`src/rtl/sdram_ctrl_param_if.sv`:
```
`default_nettype none
// +----------------------------------------------------------------------------+
// | sdram_ctrl_param_if : bus-side request signals plus SDRAM command pins      |
// | Rev 1.0                                                                     |
// +----------------------------------------------------------------------------+
interface sdram_ctrl_param_if #(
    parameter int DATA_W = 32,
    parameter int ADDR_W = 32,
    parameter int ROW_W  = 14,
    parameter int BANK_W = 2
);
    logic              in_HSEL;
    logic              in_HWRITE;
    logic [ADDR_W-1:0] in_HADDR;
    logic [DATA_W-1:0] in_HWDATA;
    logic              out_HREADY;
    logic [DATA_W-1:0] out_HRDATA;

    logic [DATA_W-1:0] in_sdram_read_data;
    logic              out_CS;
    logic              out_RAS;
    logic              out_CAS;
    logic              out_write_en;
    logic [BANK_W-1:0] out_bank_select;
    logic [ROW_W-1:0]  out_sdram_addr;
    logic [DATA_W-1:0] out_sdram_write_data;
    logic              out_ref_busy;

    // Controller side
    modport slave (
        input  in_HSEL, in_HWRITE, in_HADDR, in_HWDATA, in_sdram_read_data,
        output out_HREADY, out_HRDATA, out_CS, out_RAS, out_CAS, out_write_en,
        output out_bank_select, out_sdram_addr, out_sdram_write_data, out_ref_busy
    );

    // Bus master together with the SDRAM device model
    modport master (
        output in_HSEL, in_HWRITE, in_HADDR, in_HWDATA, in_sdram_read_data,
        input  out_HREADY, out_HRDATA, out_CS, out_RAS, out_CAS, out_write_en,
        input  out_bank_select, out_sdram_addr, out_sdram_write_data, out_ref_busy
    );
endinterface
`default_nettype wire

```
`src/rtl/sdram_ctrl_param.sv`:
```
`default_nettype none
// +----------------------------------------------------------------------------+
// | sdram_ctrl_param : closed-page SDRAM command controller with auto-refresh    |
// | Rev 1.0                                                                     |
// +----------------------------------------------------------------------------+
module sdram_ctrl_param #(
    parameter int DATA_W       = 32,
    parameter int ADDR_W       = 32,
    parameter int ROW_W        = 14,
    parameter int BANK_W       = 2,
    parameter int COL_W        = 9,
    parameter int T_RCD        = 2,
    parameter int CAS_LAT      = 2,
    parameter int T_WR         = 2,
    parameter int T_RP         = 2,
    parameter int T_RFC        = 7,
    parameter int REF_INTERVAL = 780
) (
    input  logic                 in_HCLK,
    input  logic                 in_HRESETn,
    sdram_ctrl_param_if.slave    bus
);

    localparam int REF_W = (REF_INTERVAL > 1) ? $clog2(REF_INTERVAL) : 1;
    localparam logic [REF_W-1:0] REF_RELOAD = REF_W'(REF_INTERVAL - 1);

    localparam logic [7:0] RCD_LOAD = 8'(T_RCD - 2);
    localparam logic [7:0] CL_LOAD  = 8'(CAS_LAT - 1);
    localparam logic [7:0] WR_LOAD  = 8'(T_WR - 1);
    localparam logic [7:0] RP_LOAD  = 8'(T_RP - 2);
    localparam logic [7:0] RFC_LOAD = 8'(T_RFC - 2);

    // {CS, RAS, CAS, WE}
    localparam logic [3:0] CMD_DESELECT  = 4'b1111;
    localparam logic [3:0] CMD_NOP       = 4'b0111;
    localparam logic [3:0] CMD_ACT       = 4'b0011;
    localparam logic [3:0] CMD_READ      = 4'b0101;
    localparam logic [3:0] CMD_WRITE     = 4'b0100;
    localparam logic [3:0] CMD_PRECHARGE = 4'b0010;
    localparam logic [3:0] CMD_REFRESH   = 4'b0001;

    localparam logic [ROW_W-1:0] PRE_ADDR = ROW_W'(1024);

    typedef enum logic [3:0] {
        S_IDLE     = 4'd0,
        S_ACT      = 4'd1,
        S_RCD_WAIT = 4'd2,
        S_RD_CMD   = 4'd3,
        S_CL_WAIT  = 4'd4,
        S_WR_CMD   = 4'd5,
        S_WR_WAIT  = 4'd6,
        S_PRE      = 4'd7,
        S_RP_WAIT  = 4'd8,
        S_REF      = 4'd9,
        S_RFC_WAIT = 4'd10
    } state_t;

    state_t             state, next_state;
    logic [7:0]         wait_cnt, wait_nxt;
    logic [REF_W-1:0]   ref_cnt;
    logic               ref_pending, pending_nxt;
    logic               expire;
    logic               accept;
    logic               capture;
    logic               done;

    logic               lat_write;
    logic [BANK_W-1:0]  lat_bank;
    logic [COL_W-1:0]   lat_col;
    logic [DATA_W-1:0]  lat_wdata;

    logic [3:0]         cmd_q, cmd_nxt;
    logic [ROW_W-1:0]   addr_q, addr_nxt;
    logic [BANK_W-1:0]  bank_q, bank_nxt;
    logic [DATA_W-1:0]  wdata_q, wdata_nxt;
    logic [DATA_W-1:0]  rdata_q, rdata_nxt;
    logic               hready_q, hready_nxt;
    logic               busy_q, busy_nxt;

    logic [ROW_W-1:0]   in_row;
    logic [BANK_W-1:0]  in_bank;
    logic [COL_W-1:0]   in_col;
    logic [ROW_W-1:0]   col_ext;

    assign in_row  = bus.in_HADDR[ROW_W-1:0];
    assign in_bank = bus.in_HADDR[ROW_W+BANK_W-1:ROW_W];
    assign in_col  = bus.in_HADDR[ROW_W+BANK_W+COL_W-1:ROW_W+BANK_W];

    generate
        if (ADDR_W > ROW_W + BANK_W + COL_W) begin : g_addr_hi
            logic unused_addr_hi;
            assign unused_addr_hi = ^bus.in_HADDR[ADDR_W-1:ROW_W+BANK_W+COL_W];
        end
    endgenerate

    always_comb begin
        col_ext = '0;
        col_ext[COL_W-1:0] = lat_col;
    end

    assign expire = (ref_cnt == '0);

    // Next-state decode; wait_cnt counts down to zero in every wait state
    always_comb begin
        next_state = state;
        wait_nxt   = wait_cnt;
        accept     = 1'b0;
        capture    = 1'b0;
        done       = 1'b0;
        case (state)
            S_IDLE: begin
                if (ref_pending) begin
                    next_state = S_REF;
                end else if (bus.in_HSEL && hready_q) begin
                    accept     = 1'b1;
                    next_state = S_ACT;
                end
            end
            S_ACT: begin
                if (T_RCD == 1) begin
                    next_state = lat_write ? S_WR_CMD : S_RD_CMD;
                end else begin
                    next_state = S_RCD_WAIT;
                    wait_nxt   = RCD_LOAD;
                end
            end
            S_RCD_WAIT: begin
                if (wait_cnt == 8'd0) next_state = lat_write ? S_WR_CMD : S_RD_CMD;
                else                  wait_nxt   = wait_cnt - 8'd1;
            end
            S_RD_CMD: begin
                next_state = S_CL_WAIT;
                wait_nxt   = CL_LOAD;
            end
            S_CL_WAIT: begin
                if (wait_cnt == 8'd0) begin
                    capture    = 1'b1;
                    next_state = S_PRE;
                end else begin
                    wait_nxt = wait_cnt - 8'd1;
                end
            end
            S_WR_CMD: begin
                next_state = S_WR_WAIT;
                wait_nxt   = WR_LOAD;
            end
            S_WR_WAIT: begin
                if (wait_cnt == 8'd0) next_state = S_PRE;
                else                  wait_nxt   = wait_cnt - 8'd1;
            end
            S_PRE: begin
                if (T_RP == 1) begin
                    done = 1'b1;
                end else begin
                    next_state = S_RP_WAIT;
                    wait_nxt   = RP_LOAD;
                end
            end
            S_RP_WAIT: begin
                if (wait_cnt == 8'd0) done     = 1'b1;
                else                  wait_nxt = wait_cnt - 8'd1;
            end
            S_REF: begin
                if (T_RFC == 1) begin
                    next_state = S_IDLE;
                end else begin
                    next_state = S_RFC_WAIT;
                    wait_nxt   = RFC_LOAD;
                end
            end
            S_RFC_WAIT: begin
                if (wait_cnt == 8'd0) next_state = S_IDLE;
                else                  wait_nxt   = wait_cnt - 8'd1;
            end
            default: next_state = S_IDLE;
        endcase

        // A refresh that became due during an access goes out with no ready pulse
        if (done) next_state = ref_pending ? S_REF : S_IDLE;

        pending_nxt = ref_pending;
        if (next_state == S_REF) pending_nxt = 1'b0;
        if (expire)              pending_nxt = 1'b1;

        hready_nxt = (next_state == S_IDLE) && !pending_nxt;
        busy_nxt   = (next_state == S_REF) || (next_state == S_RFC_WAIT);
    end

    // Output decode from the state about to be entered, so pins are registered
    always_comb begin
        cmd_nxt   = CMD_NOP;
        addr_nxt  = addr_q;
        bank_nxt  = bank_q;
        wdata_nxt = wdata_q;
        rdata_nxt = rdata_q;
        case (next_state)
            S_IDLE: cmd_nxt = CMD_DESELECT;
            S_ACT: begin
                cmd_nxt  = CMD_ACT;
                addr_nxt = in_row;
                bank_nxt = in_bank;
            end
            S_RD_CMD: begin
                cmd_nxt  = CMD_READ;
                addr_nxt = col_ext;
                bank_nxt = lat_bank;
            end
            S_WR_CMD: begin
                cmd_nxt   = CMD_WRITE;
                addr_nxt  = col_ext;
                bank_nxt  = lat_bank;
                wdata_nxt = lat_wdata;
            end
            S_PRE: begin
                cmd_nxt  = CMD_PRECHARGE;
                addr_nxt = PRE_ADDR;
            end
            S_REF:   cmd_nxt = CMD_REFRESH;
            default: cmd_nxt = CMD_NOP;
        endcase
        if (capture) rdata_nxt = bus.in_sdram_read_data;
    end

    always_ff @(posedge in_HCLK or negedge in_HRESETn) begin
        if (!in_HRESETn) begin
            state       <= S_IDLE;
            wait_cnt    <= 8'd0;
            ref_cnt     <= REF_RELOAD;
            ref_pending <= 1'b0;
            lat_write   <= 1'b0;
            lat_bank    <= '0;
            lat_col     <= '0;
            lat_wdata   <= '0;
            cmd_q       <= CMD_DESELECT;
            addr_q      <= '0;
            bank_q      <= '0;
            wdata_q     <= '0;
            rdata_q     <= '0;
            hready_q    <= 1'b1;
            busy_q      <= 1'b0;
        end else begin
            state       <= next_state;
            wait_cnt    <= wait_nxt;
            ref_cnt     <= expire ? REF_RELOAD : ref_cnt - REF_W'(1);
            ref_pending <= pending_nxt;
            if (accept) begin
                lat_write <= bus.in_HWRITE;
                lat_bank  <= in_bank;
                lat_col   <= in_col;
                lat_wdata <= bus.in_HWDATA;
            end
            cmd_q       <= cmd_nxt;
            addr_q      <= addr_nxt;
            bank_q      <= bank_nxt;
            wdata_q     <= wdata_nxt;
            rdata_q     <= rdata_nxt;
            hready_q    <= hready_nxt;
            busy_q      <= busy_nxt;
        end
    end

    assign bus.out_CS               = cmd_q[3];
    assign bus.out_RAS              = cmd_q[2];
    assign bus.out_CAS              = cmd_q[1];
    assign bus.out_write_en         = cmd_q[0];
    assign bus.out_bank_select      = bank_q;
    assign bus.out_sdram_addr       = addr_q;
    assign bus.out_sdram_write_data = wdata_q;
    assign bus.out_HRDATA           = rdata_q;
    assign bus.out_HREADY           = hready_q;
    assign bus.out_ref_busy         = busy_q;

endmodule
`default_nettype wire

```
`src/flat_wrapper.sv`:
```
// flat-port wrapper written by rule: the top's interface ports become plain ports
module sdram_ctrl_param_flat 
#(
    parameter int DATA_W       = 32,
    parameter int ADDR_W       = 32,
    parameter int ROW_W        = 14,
    parameter int BANK_W       = 2,
    parameter int COL_W        = 9,
    parameter int T_RCD        = 2,
    parameter int CAS_LAT      = 2,
    parameter int T_WR         = 2,
    parameter int T_RP         = 2,
    parameter int T_RFC        = 7,
    parameter int REF_INTERVAL = 780
)
  (in_HCLK, in_HRESETn, bus_in_HSEL, bus_in_HWRITE, bus_in_HADDR, bus_in_HWDATA, bus_in_sdram_read_data, bus_out_HREADY, bus_out_HRDATA, bus_out_CS, bus_out_RAS, bus_out_CAS, bus_out_write_en, bus_out_bank_select, bus_out_sdram_addr, bus_out_sdram_write_data, bus_out_ref_busy);
  sdram_ctrl_param_if #(.DATA_W(DATA_W), .ADDR_W(ADDR_W), .ROW_W(ROW_W), .BANK_W(BANK_W)) bus_i ();
  input  logic in_HCLK;
  input  logic in_HRESETn;
  input wire logic [$bits(bus_i.in_HSEL)-1:0] bus_in_HSEL;
  input wire logic [$bits(bus_i.in_HWRITE)-1:0] bus_in_HWRITE;
  input wire logic [$bits(bus_i.in_HADDR)-1:0] bus_in_HADDR;
  input wire logic [$bits(bus_i.in_HWDATA)-1:0] bus_in_HWDATA;
  input wire logic [$bits(bus_i.in_sdram_read_data)-1:0] bus_in_sdram_read_data;
  output wire logic [$bits(bus_i.out_HREADY)-1:0] bus_out_HREADY;
  output wire logic [$bits(bus_i.out_HRDATA)-1:0] bus_out_HRDATA;
  output wire logic [$bits(bus_i.out_CS)-1:0] bus_out_CS;
  output wire logic [$bits(bus_i.out_RAS)-1:0] bus_out_RAS;
  output wire logic [$bits(bus_i.out_CAS)-1:0] bus_out_CAS;
  output wire logic [$bits(bus_i.out_write_en)-1:0] bus_out_write_en;
  output wire logic [$bits(bus_i.out_bank_select)-1:0] bus_out_bank_select;
  output wire logic [$bits(bus_i.out_sdram_addr)-1:0] bus_out_sdram_addr;
  output wire logic [$bits(bus_i.out_sdram_write_data)-1:0] bus_out_sdram_write_data;
  output wire logic [$bits(bus_i.out_ref_busy)-1:0] bus_out_ref_busy;
  assign bus_i.in_HSEL = bus_in_HSEL;
  assign bus_i.in_HWRITE = bus_in_HWRITE;
  assign bus_i.in_HADDR = bus_in_HADDR;
  assign bus_i.in_HWDATA = bus_in_HWDATA;
  assign bus_i.in_sdram_read_data = bus_in_sdram_read_data;
  assign bus_out_HREADY = bus_i.out_HREADY;
  assign bus_out_HRDATA = bus_i.out_HRDATA;
  assign bus_out_CS = bus_i.out_CS;
  assign bus_out_RAS = bus_i.out_RAS;
  assign bus_out_CAS = bus_i.out_CAS;
  assign bus_out_write_en = bus_i.out_write_en;
  assign bus_out_bank_select = bus_i.out_bank_select;
  assign bus_out_sdram_addr = bus_i.out_sdram_addr;
  assign bus_out_sdram_write_data = bus_i.out_sdram_write_data;
  assign bus_out_ref_busy = bus_i.out_ref_busy;
  sdram_ctrl_param #(.DATA_W(DATA_W), .ADDR_W(ADDR_W), .ROW_W(ROW_W), .BANK_W(BANK_W), .COL_W(COL_W), .T_RCD(T_RCD), .CAS_LAT(CAS_LAT), .T_WR(T_WR), .T_RP(T_RP), .T_RFC(T_RFC), .REF_INTERVAL(REF_INTERVAL)) u_core (.in_HCLK(in_HCLK), .in_HRESETn(in_HRESETn), .bus(bus_i));
endmodule
```
`config.mk`:
```
export PLATFORM = asap7
export DESIGN_NAME = sdram_ctrl_param_flat
export DESIGN_NICKNAME = d
export VERILOG_FILES = /design/src/rtl/sdram_ctrl_param_if.sv /design/src/rtl/sdram_ctrl_param.sv /design/src/flat_wrapper.sv
export SDC_FILE = /design/constraint.sdc
export NUM_CORES = 1
export LEC_CHECK = 0
export ABC_CLOCK_PERIOD_IN_PS = 240
export BUFFER_PORTS_ARGS = -buffer_cell BUFx2_ASAP7_75t_R
export CAP_MARGIN = 25
export CORE_UTILIZATION = 50
export CORNER = BC
export DETAILED_ROUTE_END_ITERATION = 7
export PLACE_DENSITY = 0.82
export SLEW_MARGIN = 15
export SYNTH_ARGS = -nofsm -noshare
export SYNTH_HDL_FRONTEND = slang
export SYNTH_SLANG_ARGS = --single-unit
```
`constraint.sdc`:
```
# times in ps, capacitances in fF
create_clock -name in_HCLK -period 240 [get_ports in_HCLK]
set_input_delay 12 -clock in_HCLK [delete_from_list [all_inputs] [get_ports in_HCLK]]
set_output_delay 12 -clock in_HCLK [all_outputs]
set_load 1 [all_outputs]
```
==> flow_summary.json, run 1 <==
{
  "pwr-share-seq_pct": 34.5,
  "place_area_um2": 127,
  "clk_pin_slew_ps": 14,
  "wl_m2_um": 824,
  "yosys-top-cells-area": "DFFASRHQNx1 56%, AO21x1 8.0%, INVx1 6.2%",
  "syn_area_per_cell_um2": 0.147,
  "path_max_fanout": 22,
  "areaGrowthSynthToFinish_pct": 52.9,
  "holdWs_ps": 1.23,
  "netlist_area_um2": 103,
  "wl_um": 3060,
  "die_h_um": 16.3,
  "maxCapViolCount": 0,
  "wl_per_cell_um": 2.05,
  "worstPathRequired_ps": 288,
  "cts_buffer_depth": 2,
  "r2r_cells": 8,
  "power_frac_clock_pct": 20.1,
  "portBuffers": 178,
  "start_kind": "register",
  "cellPowerDensity_mw_per_mm2": 29100,
  "cts.sinks": 153,
  "detail-route-antenna-nets": 0,
  "worstHoldPathCells": 5,
  "wl_m4_um": 351,
  "violations": "setup timing",
  "grt_max_degree": 36,
  "switching_power_uw": 1680,
  "place_ws_ps": -14.3,
  "fin_ws_ps": -26.6,
  "finalCriticalPeriod_ps": 267,
  "intPower_uw": 2890,
  "p_sw_share_pct": 36.8,
  "rsz0062_at_grt": "yes",
  "row_count": 52,
  "placed_cells": 1144,
  "crit_type": "register to register",
  "fin_area_um2": 157,
  "r2r-end": "u_core.lat_wdata[2]$_DFFE_PN0P_",
  "cts_root_buf": "BUFx4",
  "die-area_um2": 267,
  "worst_pin_slew_ps": 112,
  "hpwl_um": 1660,
  "finalSetupViolCount": 79,
  "vias_per_cell": 6.43,
  "synth.ff_latch_count": 153,
  "die_x_um": 16.3,
  "rr_startpoint": "u_core.state[1]$_DFF_PN0_",
  "grt_overflow": 0,
  "synth.yosys.seq_area_share_pct": 56.4,
  "yosysUniqueCellTypes": 34,
  "hp-start": "bus_in_sdram_read_data[8]",
  "slew_headroom_pct": 65.1,
  "synth_warnings": 1,
  "synthCells": 700,
  "synthTopCellsByCount": "153 x DFFASRHQNx1, 146 x INVx1, 94 x AO21x1",
  "hold_viol_final": 0,
  "yosysTopAreaCell": "DFFASRHQNx1",
  "grt_pass1_vias": 8739,
  "core_area_um2": 200,
  "ioPinCount": 186,
  "tritoncts": "done",
  "leakage_uw": 0.0803,
  "outcome": "complete, but fails checks",
  "post-route-period-util_pct": 111,
  "grt_usage_pct": 12.7,
  "endpoint_kind": "register",
  "synth_flop_cell": "DFFASRHQNx1",
  "dr.first_iter.drc_count": 248,
  "finish.utilization_pct": 78.5,
  "fin_skew_ps": 4.53,
  "vdd_drop_max_v": 0.00965,
  "drive_gt1_share_pct": 47.3,
  "async_reset_ff_share_pct": 100,
  "hold_end": "u_core.bus.out_HRDATA[8]$_DFFE_PN0P_",
  "stdcell_count": 1490,
  "grt_pass1_wl_um": 4300,
  "hold_path_class": "input port to register",
  "startpoint": "u_core.state[1]$_DFF_PN0_",
  "drc": 0,
  "clk_latency_ps": 63,
  "rrSetupSlack_ps": -27,
  "start_util_pct": 51.3,
  "diodes": 0,
  "dr_wl_m3_um": 1650,
  "synth.most_common_cell": "DFFASRHQNx1",
  "cp.arrival_ps": 314,
  "comb_power_share_pct": 45.3,
  "h-tree-depth": 4,
  "num_vias": 9578,
  "fmax_ghz": 3.75,
  "numCtsBuffers": 17,
  "globalplace.congestion": 0.581,
  "report.final.slew_viol_count": 0,
  "synth_top_area_share_pct": 56.4,
  "nNetsFinal": 1473,
  "firstDrtPassIters": 4
}
-- critical path, stage by stage, from the launching register on --
cell and delay (ps):
DFFASRHQNx1 55, BUFx6f 21, OR2x2 16, OA33x2 27
OA211x2 30, OA211x2 35, NAND2x2 18, BUFx6f 22
AO21x1 18
-- cells in the final DEF (no fill, tap or decap), drive strengths merged, types with 7 or more instances in the layout --
cell,instances
INV,154
OA21,42
AND3,58
TIEHI,153
BUF,561
AO21,94
NOR2,41
AO221,7
AO32,15
NAND2,43
OA211,7
AND2,12
DFFASRHQN,153
-- stage by stage --
stage	setup TNS [ps]	total power (µW)
2_1_floorplan	-200	2820
3_3_place_gp	-574	3300
3_5_place_dp	-664	3330
4_1_cts	-774	4420
5_1_grt	-1479	4680
6_report	-1412	4570
-- registers in the layout, summed over array words and instances (netlist names), 4 cells and up --
signal                           flops
u_core.bus.out_sdram_addr           14
u_core.lat_wdata                    32
u_core.bus.out_HRDATA               32
u_core.cmd_q                         4
u_core.bus.out_sdram_write_data     32
u_core.ref_cnt                      10
u_core.lat_col                       9
u_core.state                         4
u_core.wait_cnt                      8
-- cell type report --
| cell class | count | area [µm²] |
|---|---|---|
| clock buffers | 18 | 3.60 |
| multi-input cells | 359 | 35.4 |
| repair buffers | 543 | 41.3 |
| inverters | 146 | 6.40 |
| clock inverters | 14 | 2.70 |
| tie cells | 153 | 6.69 |
| flip-flops and latches | 153 | 58.0 |
| well taps | 104 | 3.03 |
| fillers | 753 | 43.0 |
-- how the worst max path moves through the flow --
stage	slack, ps	cells after the start	endpoint
final	-27	8	u_core.lat_wdata[2]$_DFFE_PN0P_
after CTS	-15	8	u_core.bus.out_sdram_addr[7]$_DFFE_PN0P_
after global placement	-12	7	u_core.bus.out_sdram_addr[1]$_DFFE_PN0P_
after floorplan	-7	9	u_core.bus.out_HREADY$_DFF_PN1_
after global routing	-27	8	u_core.lat_col[6]$_DFFE_PN0P_
after detailed placement	-14	7	u_core.bus.out_sdram_addr[0]$_DFFE_PN0P_
-- power groups by stage --
| stage | sequential (µW) | combinational, µW | clock, µW |
|---|---|---|---|
| 6_report | 1580 | 2070 | 920 |
| 5_1_grt | 1590 | 2140 | 950 |
| 4_1_cts | 1560 | 1950 | 916 |
| 3_5_place_dp | 1580 | 1750 | 0 |
| 3_3_place_gp | 1570 | 1730 | 0 |
| 2_1_floorplan | 1560 | 1270 | 0 |
-- layer usage --
metal | up-vias | global-route usage [%] | part of all wire [%]
M7 | - | 0 | 0
M4 | 200 | 2.98 | 11
M2 | 4989 | 25.5 | 27
M5 | 0 | 5.02 | 7.5
M1 | 3460 | - | -
M3 | 929 | 28.4 | 54
M6 | 0 | 0 | 0
-- cells by family (layout without fill, tap and decap cells) --
kind of cell / after synthesis / after routing / synth area share [%]
buf+inv: 188 / 721 / 9.52
compound gates: 183 / 184 / 18.3
simple gates: 171 / 171 / 15.1
flops: 153 / 153 / 56.4
xor+xnor: 4 / 4 / 0.624
other cells: 1 / 153 / 0.0426
-- timing repair --
item | in CTS | in global routing
hold buffers | 237 | 71
gates resized for setup | 8 | 3
setup buffers | 2 | 2
pin swaps | 8 | 3
endpoints found under the hold margin | 172 | 71
gates cloned | 1 | 1
setup endpoints to repair | 71 | 74
(Power assumes the default switching activity.)
==> run 2: changes to the inputs <==
Settings changed: REMOVE_ABC_BUFFERS from default to 1.
==> run 2 against run 1 <==
The flow still finishes with violations (setup timing). Final cell count decreased by 0.40%. Total power up 0.22%. Register-to-register slack gained 5 ps. First-iteration DRC count grew 2.4%. Largest power group unchanged. Critical path depth stayed put. Wire length up 2.6%. Sequential power hardly changed. Global-route usage fell by 0.21 points. Final area is 0.38% lower.
==> flow_summary.json, run 2 (synthesis results as in run 1) <==
{
  "path_max_fanout": 20,
  "place_area_um2": 127,
  "die-area_um2": 267,
  "worstPathRequired_ps": 295,
  "numCtsBuffers": 17,
  "start_kind": "register",
  "grt_overflow": 0,
  "hpwl_um": 1680,
  "ioPinCount": 186,
  "fin_ws_ps": -21.4,
  "finalCriticalPeriod_ps": 261,
  "maxCapViolCount": 0,
  "die_x_um": 16.3,
  "clk_pin_slew_ps": 13,
  "core_area_um2": 200,
  "start_util_pct": 51.3,
  "clk_latency_ps": 64,
  "globalplace.congestion": 0.578,
  "finalSetupViolCount": 72,
  "r2r_cells": 8,
  "crit_path_end": "u_core.bus.out_bank_select[1]$_DFFE_PN0P_",
  "final_cell_mix": "481 x BUFx2, 153 x DFFASRHQNx1, 153 x TIEHIx1, 146 x INVx1, 94 x AO21x1",
  "place_ws_ps": -6.65,
  "violations": "setup timing",
  "grt_pass1_vias": 8903,
  "portBuffers": 178,
  "startpoint": "u_core.state[1]$_DFF_PN0_",
  "grt_max_degree": 42,
  "endpoint_kind": "register",
  "rr_startpoint": "u_core.state[1]$_DFF_PN0_",
  "post-route-period-util_pct": 109,
  "rrSetupSlack_ps": -21,
  "wl_per_cell_um": 2.12,
  "leakage_uw": 0.0802,
  "areaGrowthSynthToFinish_pct": 52.3,
  "cts_buffer_depth": 2,
  "cp.arrival_ps": 317,
  "wl_um": 3140,
  "nNetsFinal": 1467,
  "hold_path_class": "input port to register",
  "drc": 0,
  "num_vias": 9769,
  "report.final.slew_viol_count": 0,
  "firstDrtPassIters": 4,
  "cts_root_buf": "BUFx4",
  "dr.first_iter.drc_count": 254,
  "fin_area_um2": 157,
  "cts.sinks": 153,
  "row_count": 52,
  "slew_headroom_pct": 54.6,
  "rsz0062_at_grt": "yes",
  "tritoncts": "done",
  "outcome": "complete, but fails checks",
  "cellPowerDensity_mw_per_mm2": 29300,
  "vias_per_cell": 6.58,
  "worst_pin_slew_ps": 145,
  "mostFrequentLayoutCell": "BUFx2",
  "r2r-end": "u_core.bus.out_bank_select[1]$_DFFE_PN0P_",
  "grt_usage_pct": 12.5,
  "grt_pass1_wl_um": 4290,
  "crit_type": "register to register",
  "hold_viol_final": 0,
  "detail-route-antenna-nets": 0,
  "h-tree-depth": 4,
  "fmax_ghz": 3.83,
  "fin_skew_ps": 4.11,
  "vdd_drop_max_v": 0.0124,
  "drive_gt1_share_pct": 47.0,
  "die_h_um": 16.3,
  "diodes": 0
}
## run 2: cell types whose count changed in the layout (fill, tap and decap cells not counted), sizes merged
cell     delta
CKINVDC     -2
OA211       -1
BUF         -3
## run 2: per-layer routing
metal | part of all wire [%] | wire, µm | vias to the layer above | global-route usage (%)
M1 | - | - | 3445 | -
M4 | 14 | 428 | 185 | 3.29
M3 | 55 | 1710 | 1045 | 27.9
M6 | 0 | 0 | 2 | 0
M2 | 26 | 816 | 5090 | 25.1
M7 | 0.13 | 4 | - | 0
M5 | 5.6 | 176 | 2 | 4.54
## run 2: how the worst min path moves through the flow
stage / startpoint / endpoint / slack (ps) / cells after the start
2_1_floorplan: in_HRESETn / u_core.bus.out_HREADY$_DFF_PN1_ / -14 / 0
3_3_place_gp: bus_in_sdram_read_data[2] / u_core.bus.out_HRDATA[2]$_DFFE_PN0P_ / 27 / 2
3_5_place_dp: in_HRESETn / u_core.bus.out_sdram_write_data[9]$_DFFE_PN0P_ / 26 / 1
4_1_cts: bus_in_HADDR[17] / u_core.lat_col[1]$_DFFE_PN0P_ / -7 / 5
5_1_grt: bus_in_sdram_read_data[20] / u_core.bus.out_HRDATA[20]$_DFFE_PN0P_ / 0.3 / 5
6_report: bus_in_sdram_read_data[20] / u_core.bus.out_HRDATA[20]$_DFFE_PN0P_ / 3 / 5
## run 2: cell type report
cell class | instances | area, µm²
tie cells | 153 | 6.69
multi-input cells | 358 | 35.4
flip-flops and latches | 153 | 58.0
well taps | 104 | 3.03
fillers | 725 | 43.6
clock inverters | 12 | 2.06
clock buffers | 20 | 4.01
inverters | 146 | 6.39
repair buffers | 538 | 40.9
## run 2: power by group
group / internal (µW) / switching, µW / leakage, µW
combinational: 1050 / 1010 / 0.0587
sequential: 1350 / 226 / 0.0167
clock: 506 / 438 / 0.00480
## run 2: timing repair
item / 4_1_cts / 5_1_grt
cloned: 0 / 1
setup buffers: 5 / 0
resized for setup: 2 / 5
hold buffers: 237 / 67
hold endpoints to repair: 129 / 67
pin swaps: 4 / 2
setup endpoints to repair: 66 / 69
## run 2: stage by stage
| stage | util, % | power, µW | hold WS (ps) | std cells | TNS (ps) |
|---|---|---|---|---|---|
| 2_1_floorplan | - | 2700 | -13.8 | 810 | -14302 |
| 3_3_place_gp | 63.6 | 3300 | 26.7 | 1142 | -134 |
| 3_5_place_dp | 63.6 | 3330 | 25.8 | 1142 | -246 |
| 4_1_cts | 75.6 | 4440 | -7.20 | 1416 | -326 |
| 5_1_grt | 78.2 | 4680 | 0.259 | 1484 | -1200 |
| 6_report | 78.2 | 4580 | 2.50 | 1484 | -1009 |
## run 2: worst max-delay path, stage by stage, from the launching register on
cell	delay, ps
DFFASRHQNx1	55
BUFx3	19
NOR2x1	8
OR4x1	31
OA211x2	29
OA211x2	37
BUFx3	31
AND3x1	21
AO21x1	19
==> run 3: changes to the inputs <==
--- a/config.mk
+++ b/config.mk
@@ -15,2 +15,3 @@
 export REMOVE_ABC_BUFFERS = 1
+export SKIP_CTS_REPAIR_TIMING = 1
 export SLEW_MARGIN = 15
--- a/constraint.sdc
+++ b/constraint.sdc
@@ -4,2 +4,2 @@
 set_output_delay 12 -clock in_HCLK [all_outputs]
-set_load 1 [all_outputs]
+set_load 10 [all_outputs]
==> run 3 against run 2 <==
The flow finishes with violations (hold timing, setup timing). Critical path depth did not move. Total power rose by 12%. Wire length fell by 13%. Final area fell by 3.5%.
==> flow_summary.json, run 3 (synthesis results as in run 1) <==
{
  "outcome": "complete, but fails checks",
  "violations": "hold timing, setup timing",
  "r2r-end": "u_core.lat_col[8]$_DFFE_PN0P_",
  "leakage_uw": 0.0761,
  "dr_wl_m3_um": 1460,
  "portBuffers": 178,
  "grt_pass1_vias": 7092,
  "start_util_pct": 51.3,
  "final_cell_mix": "414 x BUFx2, 153 x DFFASRHQNx1, 153 x TIEHIx1, 146 x INVx1, 94 x AO21x1",
  "dr.first_iter.drc_count": 212,
  "worstPathRequired_ps": 287,
  "mostFrequentLayoutCell": "BUFx2",
  "hold_path_class": "input port to register",
  "critical_path_buf_inv_count": 2,
  "clk_latency_ps": 63,
  "clk_pin_slew_ps": 13,
  "diodes": 0,
  "wl_m4_um": 340,
  "num_vias": 9088,
  "stdcell_count": 1414,
  "highest_layer": "M5",
  "r2r_cells": 8,
  "finish.utilization_pct": 75.5,
  "hold_viol_final": 61,
  "drive_gt1_share_pct": 44.1,
  "crit_family": "compound AO/OA/AOI/OAI gates",
  "worstHoldPathCells": 4,
  "maxCapViolCount": 0,
  "hold_end": "u_core.bus.out_sdram_addr[11]$_DFFE_PN0P_",
  "hpwl_um": 1680,
  "grt_overflow": 0,
  "cts.sinks": 153,
  "endpoint_kind": "register",
  "finalCriticalPeriod_ps": 255,
  "core_area_um2": 200,
  "hp-start": "bus_in_HADDR[11]",
  "rrSetupSlack_ps": -15,
  "fmax_ghz": 3.93,
  "grt_max_degree": 42,
  "finalSetupViolCount": 66,
  "h-tree-depth": 4,
  "vdd_drop_max_v": 0.0102,
  "tritoncts": "done",
  "start_kind": "register",
  "slew_headroom_pct": 61.6,
  "crit_top_cell": "OA211x2",
  "fin_skew_ps": 4.76,
  "max_stage_delay_ps": 54,
  "post-route-period-util_pct": 106,
  "cts_root_buf": "BUFx4",
  "wl_um": 2730,
  "cts_buffer_depth": 2,
  "die-area_um2": 267,
  "ioPinCount": 186,
  "wl_m2_um": 766,
  "rr_startpoint": "u_core.state[1]$_DFF_PN0_",
  "row_count": 52,
  "drc": 0,
  "crit_type": "register to register",
  "globalplace.congestion": 0.578,
  "nNetsFinal": 1397,
  "rsz0062_at_grt": "yes",
  "crit_chain": "BUFx3 -> NOR2x1 -> OR4x1 -> OA211x2 -> OA211x2 -> NAND2x1 -> BUFx6f -> AO21x1",
  "detail-route-antenna-nets": 0,
  "path_max_fanout": 25,
  "cpMaxStageDelayCell": "DFFASRHQNx1",
  "wl_per_cell_um": 1.93,
  "holdWs_ps": -10.8,
  "vias_per_cell": 6.43,
  "report.final.slew_viol_count": 0,
  "cp.arrival_ps": 302,
  "firstDrtPassIters": 4,
  "die_h_um": 16.3,
  "fin_ws_ps": -14.7,
  "numCtsBuffers": 17,
  "die_x_um": 16.3,
  "placed_cells": 1142,
  "areaGrowthSynthToFinish_pct": 47.0,
  "grt_usage_pct": 10.2,
  "cellPowerDensity_mw_per_mm2": 34100,
  "worst_pin_slew_ps": 123,
  "grt_pass1_wl_um": 3500
}
==> run 3: cell types whose count changed in the layout (fill, tap and decap cells not counted), sizes merged <==
cell	before	now
BUF	558	488
==> run 3: routing by layer <==
| metal | global-route usage, % | vias up |
|---|---|---|
| M2 | 22.6 | 4776 |
| M4 | 3.04 | 149 |
| M5 | 4.25 | 0 |
| M6 | 0 | 0 |
| M7 | 0 | - |
| M3 | 20.4 | 858 |
| M1 | - | 3305 |
==> run 3: worst register-to-register path, delay by kind of cell, from the launching register on <==
kind                   cells  stage delay, ps
AO/OA/AOI/OAI              3              89
AND/OR/NAND/NOR            3              55
buffers and inverters      2              43
flip-flops                 1              54
==> run 3: how the worst max path moves through the flow <==
| stage | startpoint | cells after the start | end | slack (ps) |
|---|---|---|---|---|
| finish | u_core.state[1]$_DFF_PN0_ | 8 | u_core.lat_col[8]$_DFFE_PN0P_ | -15 |
| global route | u_core.state[1]$_DFF_PN0_ | 7 | u_core.lat_col[1]$_DFFE_PN0P_ | -18 |
| CTS | u_core.state[1]$_DFF_PN0_ | 7 | u_core.lat_col[7]$_DFFE_PN0P_ | -9 |
| detailed placement | u_core.state[1]$_DFF_PN0_ | 7 | u_core.lat_wdata[27]$_DFFE_PN0P_ | -7 |
| global placement | u_core.state[2]$_DFF_PN0_ | 7 | u_core.lat_wdata[29]$_DFFE_PN0P_ | -4 |
| floorplan | u_core.state[3]$_DFF_PN0_ | 6 | u_core.lat_bank[0]$_DFFE_PN0P_ | -149 |
==> run 3: where the power goes <==
part / switching, µW / internal [µW] / total (µW) / leakage [µW]
logic: 1640 / 1010 / 2650 / 0.0546
clock network: 429 / 506 / 935 / 0.00480
registers: 214 / 1350 / 1570 / 0.0167
total: 2290 / 2870 / 5150 / 0.0761
==> run 3: stage by stage <==
stage	setup WS, ps	TNS [ps]	hold WS, ps	power, µW	cell area, µm²
after CTS	-9.47	-434	-40.8	4960	133
final	-14.7	-556	-10.8	5150	151
after detailed placement	-6.65	-246	25.8	4030	127
after global placement	-3.89	-134	26.7	4000	127
after floorplan	-149	-14302	-13.8	3400	106
after global routing	-17.8	-886	-13.5	5270	151
==> run 3: area by class of cell <==
type	instances	area, µm²
flip-flops and latches	153	58.0
fillers	794	49.1
repair buffers	468	35.5
multi-input cells	358	35.4
tie cells	153	6.69
inverters	146	6.39
clock buffers	20	4.01
well taps	104	3.03
clock inverters	12	2.06
